$ cat config.mk
export PLATFORM = asap7
export DESIGN_NAME = clock_set_ctrl
export DESIGN_NICKNAME = d
export VERILOG_FILES = /design/src/rtl/clock_set_ctrl.sv
export SDC_FILE = /design/constraint.sdc
export NUM_CORES = 1
export LEC_CHECK = 0
export BUFFER_PORTS_ARGS = -buffer_cell BUFx3_ASAP7_75t_R
export CORE_ASPECT_RATIO = 0.75
export CORE_MARGIN = 1.2
export CORE_UTILIZATION = 55
export CORNER = TC
export DETAILED_ROUTE_END_ITERATION = 8
export MAX_ROUTING_LAYER = M5
export PLACE_DENSITY = 0.84
export REMOVE_ABC_BUFFERS = 1
export SKIP_CTS_REPAIR_TIMING = 1
export SLEW_MARGIN = 20
export SYNTH_ARGS = -nofsm -noshare
export SYNTH_HDL_FRONTEND = slang
export SYNTH_SLANG_ARGS = --single-unit
$ cat constraint.sdc
# times in ps, capacitances in fF
create_clock -name clock -period 308 [get_ports clock]
set_clock_uncertainty 10 [all_clocks]
set_input_delay 15.4 -clock clock [delete_from_list [all_inputs] [get_ports clock]]
set_output_delay 15.4 -clock clock [all_outputs]
set_load 0.5 [all_outputs]
$ cat src/rtl/clock_set_ctrl.sv
// hh:mm:ss timekeeping with a two-button set interface.
// Mode button steps the set field; inc button bumps it with auto-repeat.
module clock_set_ctrl #(
  parameter int REPEAT_DLY = 8,
  parameter int REPEAT_PER = 4
) (
  input  logic       clock,
  input  logic       clear,
  input  logic       tick,
  input  logic       mode_btn,
  input  logic       inc_btn,
  output logic [5:0] sec,
  output logic [5:0] min,
  output logic [4:0] hr,
  output logic [1:0] mode,
  output logic       setting,
  output logic       day_pulse
);

  typedef enum logic [1:0] {
    RUN     = 2'd0,
    SET_HR  = 2'd1,
    SET_MIN = 2'd2,
    SET_SEC = 2'd3
  } mode_e;

  localparam int MAXL = (REPEAT_DLY > REPEAT_PER) ?
                        REPEAT_DLY : REPEAT_PER;
  localparam int CW = $clog2(MAXL + 1);
  localparam logic [CW-1:0] DLY_C = CW'(REPEAT_DLY);
  localparam logic [CW-1:0] PER_C = CW'(REPEAT_PER);

  mode_e         state_q, state_d;
  logic [5:0]    sec_q, sec_d;
  logic [5:0]    min_q, min_d;
  logic [4:0]    hr_q, hr_d;
  logic          set_q, set_d;
  logic          dp_q, dp_d;
  logic          mb_q, ib_q;
  logic [CW-1:0] cnt_q, cnt_d;
  logic          rpt_q, rpt_d;
  logic          blk_q, blk_d;

  logic          mode_ev;
  logic          inc_edge;
  logic          inc_ev;
  logic [CW-1:0] lim;

  assign mode_ev  = mode_btn & ~mb_q;
  assign inc_edge = inc_btn & ~ib_q;
  assign lim      = rpt_q ? PER_C : DLY_C;

  always_ff @(posedge clock) begin
    if (clear) begin
      state_q <= RUN;
      sec_q   <= '0;
      min_q   <= '0;
      hr_q    <= '0;
      set_q   <= 1'b0;
      dp_q    <= 1'b0;
      mb_q    <= 1'b0;
      ib_q    <= 1'b0;
      cnt_q   <= '0;
      rpt_q   <= 1'b0;
      blk_q   <= 1'b0;
    end else begin
      state_q <= state_d;
      sec_q   <= sec_d;
      min_q   <= min_d;
      hr_q    <= hr_d;
      set_q   <= set_d;
      dp_q    <= dp_d;
      mb_q    <= mode_btn;
      ib_q    <= inc_btn;
      cnt_q   <= cnt_d;
      rpt_q   <= rpt_d;
      blk_q   <= blk_d;
    end
  end

  always_comb begin
    state_d = state_q;
    sec_d   = sec_q;
    min_d   = min_q;
    hr_d    = hr_q;
    dp_d    = 1'b0;
    cnt_d   = cnt_q;
    rpt_d   = rpt_q;
    blk_d   = blk_q;
    inc_ev  = 1'b0;

    // cnt counts held cycles; rpt selects first delay vs repeat period
    if (!inc_btn) begin
      cnt_d = '0;
      rpt_d = 1'b0;
      blk_d = 1'b0;
    end else if (inc_edge) begin
      cnt_d  = CW'(1);
      rpt_d  = 1'b0;
      blk_d  = 1'b0;
      inc_ev = 1'b1;
    end else if (!blk_q) begin
      if (cnt_q == lim) begin
        inc_ev = 1'b1;
        cnt_d  = CW'(1);
        rpt_d  = 1'b1;
      end else if (cnt_q < lim) begin
        cnt_d = cnt_q + CW'(1);
      end
    end

    if (mode_ev) begin
      unique case (state_q)
        RUN:     state_d = SET_HR;
        SET_HR:  state_d = SET_MIN;
        SET_MIN: state_d = SET_SEC;
        SET_SEC: state_d = RUN;
      endcase
      // a held inc_btn stays inert until released
      cnt_d = '0;
      rpt_d = 1'b0;
      blk_d = inc_btn;
    end

    if (state_q == RUN) begin
      if (tick) begin
        if (sec_q == 6'd59) begin
          sec_d = '0;
          if (min_q == 6'd59) begin
            min_d = '0;
            if (hr_q == 5'd23) begin
              hr_d = '0;
              dp_d = 1'b1;
            end else begin
              hr_d = hr_q + 5'd1;
            end
          end else begin
            min_d = min_q + 6'd1;
          end
        end else begin
          sec_d = sec_q + 6'd1;
        end
      end
    end else if (inc_ev && !mode_ev) begin
      unique case (state_q)
        SET_HR:
          hr_d = (hr_q == 5'd23) ? 5'd0 : hr_q + 5'd1;
        SET_MIN:
          min_d = (min_q == 6'd59) ? 6'd0 : min_q + 6'd1;
        SET_SEC:
          sec_d = (sec_q == 6'd59) ? 6'd0 : sec_q + 6'd1;
        default: ;
      endcase
    end

    set_d = (state_d != RUN);
  end

  assign sec       = sec_q;
  assign min       = min_q;
  assign hr        = hr_q;
  assign mode      = state_q;
  assign setting   = set_q;
  assign day_pulse = dp_q;

endmodule
==> results.txt, run 1 <==
----------------------------------------------------
[Outcome]
  Outcome ... completed

[Worst hold path]
  Worst Min Path Start ... clear
  Hold Path Depth ... 3
  Class of the most critical hold timing path ... in2reg
  Min-Delay Endpoint ... sec[5]

[Floorplanning]
  Site row count ... 20
  Die height ... 7.97 µm
  Area of the core ... 39.7 µm²
  Effective utilization at floorplan ... 57.4%
  Die Width ... 9.83 µm
  Ports ... 26
  Die ar. ... 78.3 µm²

[Routing]
  TritonRoute pass-1 iters ... 4
  Via/cell ratio ... 6.93
  Routed wire length ... 462 µm
  Residual DRC ... 0
  DRC marker count from the first detailed-route iteration ... 5
  Remaining number of nets flagged by the antenna check after routing ... 0
  DR vias ... 1,914
  Average wire length per cell after detail routing ... 1.67 µm

[Placed design]
  Routability-driven placement congestion ratio ... 0.659
  Number of port buffers ... 25
  Hpwl dp ... 352 µm

[Clock network]
  TritonCTS clock tree ... built
  CTS Sinks ... 29
  Post-CTS clock slew at the launch and capture registers of the worst setup and hold paths ... 28 ps
  Worst skew pair latency ... 50 ps
  CTS root buf ... BUFx2_ASAP7_75t_R
  Number of buffers inserted during clock tree synthesis ... 5
  Maximum clock insertion buffer count ... 2
  Number of levels in the clock H-tree ... 2

[Logic synthesis]
  Post-synthesis instance area ... 22.7 µm²
  Flop and latch count out of synthesis ... 29
  Cell with the most instances after synthesis ... INVx1_ASAP7_75t_R
  Number of distinct library cell variants in the gate-level netlist after synthesis ... 25
  Post-synthesis cell type with the largest combined area ... DFFHQNx1_ASAP7_75t_R
  Dominant cells by area after synthesis ... DFFHQNx1_ASAP7_75t_R, AO21x1_ASAP7_75t_R, INVx1_ASAP7_75t_R, NOR2x1_ASAP7_75t_R, AND3x1_ASAP7_75t_R
  Post-synthesis area per instance ... 0.119 µm²
  Most used flip-flop cell after synthesis ... DFFHQNx1_ASAP7_75t_R
  Top cell types by occurrence after synthesis ... INVx1_ASAP7_75t_R, DFFHQNx1_ASAP7_75t_R, AO21x1_ASAP7_75t_R, NOR2x1_ASAP7_75t_R
  Share of async-settable or async-resettable flops after synthesis ... 0%
  Number of standard cells after synthesis ... 191
  Share of synthesized area occupied by flip-flops and latches ... 37.2%
  Yosys warning count ... 1
  Top-area cell type share of the netlist area ... 37.2%

[Power and ir drop]
  Total leakage power ... 26.9 nW
  Total power density per cell area ... 7860 mW/mm²
  Internal Pwr Total ... 0.000159 W
  Switching power as a share of total power ... 27.1%
  Switching power total ... 0.0000592 W
  Flop pwr share ... 53.9%
  Portion of total power attributed to the clock network ... 28.5%
  Largest vdd supply drop ... 2380 µV
  Combinational share of power ... 17.6%

[Timing]
  Count of pins over their slew limit ... 0
  Time the worst path needs with I/O delays and setup ... 288 ps
  Aggregate negative setup slack ... 0 ps
  RSZ-0062 raised after global routing ... no
  Period utilisation layout ... 93.5%
  Number of hold-slack violations in the final timing report ... 0
  Total of endpoints with negative setup slack in the final report ... 0
  Slew at the pin closest to its max-slew limit ... 129 ps
  Max Freq ... 3.47 GHz
  Relative slew slack ... 59.7%

[Setup path]
  Instance count on the critical path ... 6
  Worst-path cell chain ... OR3x1, OR4x2, OAI21x1, AND2x2, AND5x1, AO21x2
  Depth of the worst register-to-register path ... 6
  Launching point of the worst reg2reg path ... sec[0]
  Crit Path Class ... reg2reg
  Arrival time of the worst setup path ... 316 ps
  Family of cells with the greatest summed delay on the critical path ... simple AND/OR/NAND/NOR gates
  Crit-path slowest cell ... OR4x2_ASAP7_75t_R
  Worst-case register-to-register setup slack ... 20 ps
  Required time of the critical path ... 336 ps
  Startpoint type of the worst setup path ... flop
  Critical path buffers and inverters ... 0
  Crit Reg-Reg Endpoint ... hr[1]
  Critical Path Fanout Max ... 6
  Crit. End Element ... flop
  Delay contributed by the slowest stage of the critical path ... 58 ps

[Global route]
  GRT Resource Usage Total ... 9.55%
  Via count of the first global-routing pass ... 1,721
  Remaining global-route overflow ... 0
  Wire length of the first global-routing pass ... 740 µm
  Largest net degree at the start of global routing ... 19

[Cells and area]
  Filler cell count ... 204
  Nets ... 241
  Diode insertion count for antenna repair ... 0
  Fraction of layout cells with a size suffix above 1 ... 34.3%
  Area growth from synthesis to layout ... 22.1%
  Final Core Density ... 70.0%

[Flow run]
  Max-Cap Viols ... 0

----------------------------------------------------
[power groups by stage]
stage,registers [W],clock network (W),logic [W]
2_1_floorplan,0.000124,0,0.0000230
3_3_place_gp,0.000122,0,0.0000362
3_5_place_dp,0.000122,0,0.0000369
4_1_cts,0.000118,0.0000621,0.0000371
5_1_grt,0.000118,0.0000649,0.0000406
6_report,0.000118,0.0000622,0.0000385
[cell usage in the layout (no fill, tap or decap), drive strengths merged, types with 6 or more instances in the layout]
cell type,netlist,layout
NOR2,13,13
BUF,5,50
OR3,12,12
OA21,7,7
OR4,8,8
NAND2,7,7
AND3,12,12
AOI21,6,6
AO21,19,19
AND2,10,10
INV,34,34
DFFHQN,29,29
[state kept, by name, indices dropped and copies added (netlist names)]
name / count
cnt_q: 4
day_pulse: 1
sec: 6
mb_q: 1
hr: 5
setting: 1
min: 6
ib_q: 1
mode: 2
rpt_q: 1
blk_q: 1
[worst min-delay path, delay by kind of cell]
| kind | cells | cell delay [ps] |
|---|---|---|
| AOI/OAI and AO/OA | 1 | 18 |
| buffers and inverters | 2 | 41 |
[cells by family after synthesis]
| kind of cell | share of synthesized area [%] |
|---|---|
| xor gates and xnor gates | 2.12 |
| DFF | 37.2 |
| buffers and inverters | 8.27 |
| AOI/OAI and AO/OA | 23.4 |
| and+or+nand+nor | 29.0 |
[metrics by stage]
stage                     setup slack, ps  hold slack [ps]  cell area [µm²]  instances  total power (W)
final                                20.0            0.412             27.8        276         0.000218
after global routing                 9.72             2.22             27.8        276         0.000223
after CTS                            21.3            -27.8             27.3        270         0.000217
after detailed placement             24.3             29.8             26.8        263         0.000159
after global placement               30.0             29.4             26.8        263         0.000158
after floorplan                      10.9            0.109             22.4        186         0.000147
[worst max-delay path by stage]
stage / end / slack [ps] / from
2_1_floorplan: hr[1] / 11 / sec[1]
3_3_place_gp: hr[4] / 30 / sec[1]
3_5_place_dp: hr[4] / 24 / sec[0]
4_1_cts: hr[1] / 21 / sec[0]
5_1_grt: hr[1] / 10 / cnt_q[2]
6_report: hr[1] / 20 / sec[0]
[routing by layer]
layer  vias up  global-route usage [%]  routed length, µm
M3         137                    14.5                218
M5           0                    2.35                 17
M7           -                       -                  0
M1         749                       -                  -
M2        1008                    16.2                185
M4          20                    2.60                 41
M6           0                       -                  0
[area by class of cell]
type	instances	area, µm²	area share [%]
Inverter	34	1.52	5.46
Multi-Input combinational cell	123	12.4	44.7
Tap cell	40	1.17	4.20
Clock buffer	7	0.554	1.99
Timing Repair Buffer	43	3.67	13.2
Sequential cell	29	8.46	30.4
No activity file was read; power rests on OpenSTA's default activity.
==> run 2: changes to the inputs <==
Settings changed: CORE_UTILIZATION 55 to 35, CTS_CLUSTER_DIAMETER from default to 8, GPL_TIMING_DRIVEN from default to 0, PLACE_DENSITY 0.84 to 0.6.
==> run 2 against run 1 <==
Against the previous run:
- die area increased by 40%
- highest routed layer unchanged
- critical endpoint unchanged
- routed wire length decreased by 5.2%
- sequential cell count unchanged
- critical path depth unchanged
- non-clock buffer count decreased by 3
- first-iteration DRC count increased to 18 times the previous value
- maximum frequency decreased by 4.2%
==> results.txt, run 2 (synthesized netlist as in run 1, its figures left out) <==
----------------------------------------------------
[Outcome]
  Outcome ... completed

[Global route]
  GRT Resource Usage Total ... 6.32%
  Remaining global-route overflow ... 0
  Largest net degree at the start of global routing ... 19
  Via count of the first global-routing pass ... 1,558
  Wire length of the first global-routing pass ... 698 µm

[Setup path]
  Startpoint type of the worst setup path ... flop
  Family of cells with the greatest summed delay on the critical path ... simple AND/OR/NAND/NOR gates
  Critical Path Fanout Max ... 6
  Worst-path cell chain ... OR3x1, OR4x2, OAI21x1, AND2x2, AND5x1, AO21x2
  Crit. End Element ... flop
  Critical path buffers and inverters ... 0
  Crit Path Class ... reg2reg
  Required time of the critical path ... 336 ps
  Crit-path slowest cell ... DFFHQNx1_ASAP7_75t_R
  Arrival time of the worst setup path ... 329 ps
  Delay contributed by the slowest stage of the critical path ... 64 ps

[Clock network]
  CTS root buf ... BUFx2_ASAP7_75t_R
  Worst skew pair latency ... 50 ps
  CTS Sinks ... 29
  Number of levels in the clock H-tree ... 2
  TritonCTS clock tree ... built
  Post-CTS clock slew at the launch and capture registers of the worst setup and hold paths ... 28 ps
  Maximum clock insertion buffer count ... 2
  Number of buffers inserted during clock tree synthesis ... 5

[Timing]
  Total of endpoints with negative setup slack in the final report ... 0
  Hold WS ... 0.770 ps
  Time the worst path needs with I/O delays and setup ... 301 ps
  Max Freq ... 3.33 GHz
  Relative slew slack ... 60.4%
  Count of pins over their slew limit ... 0
  Number of hold-slack violations in the final timing report ... 0
  RSZ-0062 raised after global routing ... no
  Slew at the pin closest to its max-slew limit ... 127 ps
  Period utilisation layout ... 97.6%

[Power and ir drop]
  Total power density per cell area ... 7860 mW/mm²
  Total leakage power ... 26.4 nW
  Largest vdd supply drop ... 1840 µV

[Cells and area]
  Diode insertion count for antenna repair ... 0
  Commonest non-fill, non-tap cells in the layout ... BUFx3_ASAP7_75t_R, INVx1_ASAP7_75t_R, DFFHQNx1_ASAP7_75t_R, AO21x1_ASAP7_75t_R, NOR2x1_ASAP7_75t_R
  Area growth from synthesis to layout ... 22.3%
  Fraction of layout cells with a size suffix above 1 ... 33.9%
  Fin area ... 27.8 µm²
  Nets ... 238
  Final Core Density ... 44.6%
  Fin cells ... 283
  Commonest non-fill, non-tap cell in the layout ... BUFx3_ASAP7_75t_R

[Floorplanning]
  Ports ... 26
  Die Width ... 11.7 µm
  Die ar. ... 110 µm²
  Area of the core ... 62.3 µm²
  Effective utilization at floorplan ... 36.5%
  Site row count ... 25
  Die height ... 9.38 µm

[Routing]
  Average wire length per cell after detail routing ... 1.55 µm
  Via/cell ratio ... 6.31
  DRC marker count from the first detailed-route iteration ... 89
  Routed wire length ... 438 µm
  TritonRoute pass-1 iters ... 4
  Residual DRC ... 0
  Remaining number of nets flagged by the antenna check after routing ... 0
  DR vias ... 1,785

[Placed design]
  Post-placement cell count ... 261
  Routability-driven placement congestion ratio ... 0.606
  Standard cell area after detailed placement ... 26.0 µm²
  Hpwl dp ... 315 µm
  Number of port buffers ... 25

[Flow run]
  Max-Cap Viols ... 0

[Worst hold path]
  Class of the most critical hold timing path ... in2reg

----------------------------------------------------
-- run 2: cell types whose count changed in the layout (fill, tap and decap cells not counted), sizes merged --
cell / previous run / this run
BUF: 50 / 47
-- run 2: power by group --
group	total, W	switching [W]	internal, W
sequential	0.000119	0.00000388	0.000115
combinational	0.0000361	0.0000182	0.0000179
clock	0.0000633	0.0000377	0.0000256
total	0.000219	0.0000598	0.000159
-- run 2: metrics by stage --
stage                     TNS [ps]  worst slack, ps  total power (W)
after floorplan                  0             10.9         0.000147
after global placement       -13.4            -4.85         0.000157
after detailed placement     -11.7            -4.28         0.000157
after CTS                    -17.1            -6.02         0.000216
after global routing             0             1.27         0.000226
final                            0             7.29         0.000219
-- run 2: final timing paths --
check / startpoint / cells past startpoint / endpoint / slack, ps
hold reg to reg: hr[2] / 1 / hr[2] / 42
setup / recovery: sec[0] / 6 / hr[1] / 7
hold / removal: clear / 3 / min[3] / 0.8
setup reg to reg: sec[0] / 6 / hr[1] / 7
-- run 2: layout make-up --
| class | instances | area, µm² |
|---|---|---|
| timing repair buffer | 40 | 3.41 |
| sequential | 29 | 8.46 |
| inverter | 34 | 1.52 |
| clock buffer | 7 | 0.554 |
| fill | 330 | 34.5 |
| multi-input combinational | 123 | 12.4 |
| tap | 50 | 1.46 |
-- run 2: tightest hold or removal path, stage by stage --
cell	delay (ps)
BUFx2_ASAP7_75t_R	13
BUFx3_ASAP7_75t_R	28
AOI221x1_ASAP7_75t_R	17
-- run 2: layer usage --
| layer | GRT usage (%) | routed length [µm] | up-vias |
|---|---|---|---|
| M1 | - | - | 743 |
| M2 | 12.2 | 210 | 945 |
| M3 | 8.04 | 185 | 82 |
| M4 | 1.80 | 29 | 15 |
| M5 | 1.80 | 13 | 0 |
| M6 | - | 0 | 0 |
| M7 | - | 0 | - |
==> run 3: changes to the inputs <==
Settings changed: GPL_TIMING_DRIVEN 0 to default, SKIP_CTS_REPAIR_TIMING 1 to default.
==> run 3 against run 2 <==
Against the previous run:
- first-iteration DRC count down 62%
- sequential power about the same
- sequential cell count unchanged
- highest routed layer unchanged
==> results.txt, run 3 (synthesized netlist as in run 1, its figures left out) <==
----------------------------------------------------
[Setup path]
  Family of cells with the greatest summed delay on the critical path ... simple AND/OR/NAND/NOR gates
  Depth of the worst register-to-register path ... 6
  Start point of the critical path ... sec[1]
  Required time of the critical path ... 336 ps
  Crit Path Class ... reg2reg
  Startpoint type of the worst setup path ... flop
  Critical Path Fanout Max ... 6
  Crit. End Element ... flop
  Crit-path slowest cell ... OR4x2_ASAP7_75t_R
  Arrival time of the worst setup path ... 320 ps
  Launching point of the worst reg2reg path ... sec[1]
  Critical path buffers and inverters ... 0
  Worst-case register-to-register setup slack ... 15 ps
  Crit Reg-Reg Endpoint ... hr[1]
  Worst-path cell chain ... OR3x1, OR4x2, OAI21x1, AND2x2, AND5x1, AO21x2
  Delay contributed by the slowest stage of the critical path ... 61 ps

[Power and ir drop]
  Flop pwr share ... 53.9%
  Total power density per cell area ... 7780 mW/mm²
  Largest vdd supply drop ... 2050 µV
  Combinational share of power ... 17.4%
  Switching power total ... 0.0000586 W
  Internal Pwr Total ... 0.000159 W
  Portion of total power attributed to the clock network ... 28.7%
  Switching power as a share of total power ... 26.9%
  Total leakage power ... 26.7 nW

[Placed design]
  Routability-driven placement congestion ratio ... 0.578
  DP Worst Slack ... 17.2 ps
  Standard cell area after detailed placement ... 27.1 µm²
  Hpwl dp ... 331 µm
  Number of port buffers ... 25

[Floorplanning]
  Die height ... 9.38 µm
  Ports ... 26
  Area of the core ... 62.3 µm²
  Die Width ... 11.7 µm
  Site row count ... 25
  Effective utilization at floorplan ... 36.5%
  Die ar. ... 110 µm²

[Timing]
  Time the worst path needs with I/O delays and setup ... 293 ps
  Count of pins over their slew limit ... 0
  Relative slew slack ... 60.7%
  Crit path setup slack, layout ... 15.1 ps
  RSZ-0062 raised after global routing ... no
  Max Freq ... 3.41 GHz
  Slew at the pin closest to its max-slew limit ... 126 ps
  Number of hold-slack violations in the final timing report ... 0
  Total of endpoints with negative setup slack in the final report ... 0
  Aggregate negative setup slack ... 0 ps
  Period utilisation layout ... 95.1%

[Clock network]
  TritonCTS clock tree ... built
  Number of buffers inserted during clock tree synthesis ... 5
  Post-CTS clock slew at the launch and capture registers of the worst setup and hold paths ... 26 ps
  Maximum clock insertion buffer count ... 2
  Number of levels in the clock H-tree ... 2
  CTS root buf ... BUFx2_ASAP7_75t_R
  CTS Sinks ... 29
  Worst skew pair latency ... 48 ps

[Cells and area]
  Filler cell count ... 338
  Fraction of layout cells with a size suffix above 1 ... 34.3%
  Commonest non-fill, non-tap cell in the layout ... BUFx3_ASAP7_75t_R
  Area growth from synthesis to layout ... 23.2%
  Fin area ... 28.0 µm²
  Diode insertion count for antenna repair ... 0
  Commonest non-fill, non-tap cells in the layout ... BUFx3_ASAP7_75t_R, INVx1_ASAP7_75t_R, DFFHQNx1_ASAP7_75t_R, AO21x1_ASAP7_75t_R
  Nets ... 240

[Worst hold path]
  Worst Min Path Start ... mode_btn
  Class of the most critical hold timing path ... in2reg
  Min-Delay Endpoint ... mb_q
  Hold Path Depth ... 4

[Global route]
  Largest net degree at the start of global routing ... 19
  Remaining global-route overflow ... 0
  M3 demand-to-capacity share in global routing ... 8.52%
  M2 layer usage reported by global route ... 12.3%
  Wire length of the first global-routing pass ... 715 µm
  GRT Resource Usage Total ... 6.42%
  Via count of the first global-routing pass ... 1,609
  GR Util M4 ... 1.72%
  Global routing's busiest layer ... M2

[Routing]
  TritonRoute pass-1 iters ... 2
  Average wire length per cell after detail routing ... 1.50 µm
  Via/cell ratio ... 6.23
  Residual DRC ... 0
  DRC marker count from the first detailed-route iteration ... 34
  Routed wire length ... 429 µm
  Remaining number of nets flagged by the antenna check after routing ... 0
  DR vias ... 1,781

[Outcome]
  Outcome ... completed

[Flow run]
  Max-Cap Viols ... 0

----------------------------------------------------
## run 3: how the worst max path moves through the flow
stage / to / slack, ps / cells after the start
final: hr[1] / 15 / 6
after global routing: hr[1] / 8 / 6
after CTS: hr[1] / 16 / 6
after detailed placement: hr[3] / 17 / 6
after global placement: hr[4] / 20 / 6
after floorplan: hr[1] / 11 / 6
## run 3: area by class of cell
cell class	count	area [µm²]	share of cell area (%)
Sequential cell	29	8.46	30.2
Multi-Input combinational cell	123	12.4	44.3
Inverter	34	1.52	5.41
Timing Repair Buffer	42	3.60	12.9
Clock buffer	8	0.583	2.08
Tap cell	50	1.46	5.20
## run 3: tightest hold or removal path, stage by stage
cell and delay (ps):
BUFx2_ASAP7_75t_R 15, BUFx3_ASAP7_75t_R 17, BUFx2_ASAP7_75t_R 17, AND2x2_ASAP7_75t_R 18
## run 3: per-stage QoR
step | hold WS [ps] | util (%) | instances | total power [W]
floorplan | 0.109 | - | 186 | 0.000147
global placement | 29.4 | 43.4 | 273 | 0.000160
detailed placement | 29.6 | 43.4 | 273 | 0.000160
CTS | 6.32 | 45.0 | 286 | 0.000220
global route | 5.11 | 45.0 | 286 | 0.000226
finish | 8.49 | 45.0 | 286 | 0.000218
## run 3: routing by layer
metal	routed length, µm	up-vias
M6	0	0
M2	205	927
M4	35	10
M3	178	96
M5	9	0
M7	0	-
M1	-	748
## run 3: what timing repair did
item,CTS,global route
resized for setup,0,0
endpoints found under the setup margin,0,0
hold endpoints to repair,5,0
hold buffers,5,0
setup buffers,0,0
## run 3: power groups by stage
stage               Clock (W)  Combinational, W  Sequential (W)
floorplan                   0         0.0000230        0.000124
global placement            0         0.0000372        0.000122
detailed placement          0         0.0000372        0.000122
CTS                 0.0000645         0.0000384        0.000117
global route        0.0000678         0.0000404        0.000118
finish              0.0000626         0.0000380        0.000117
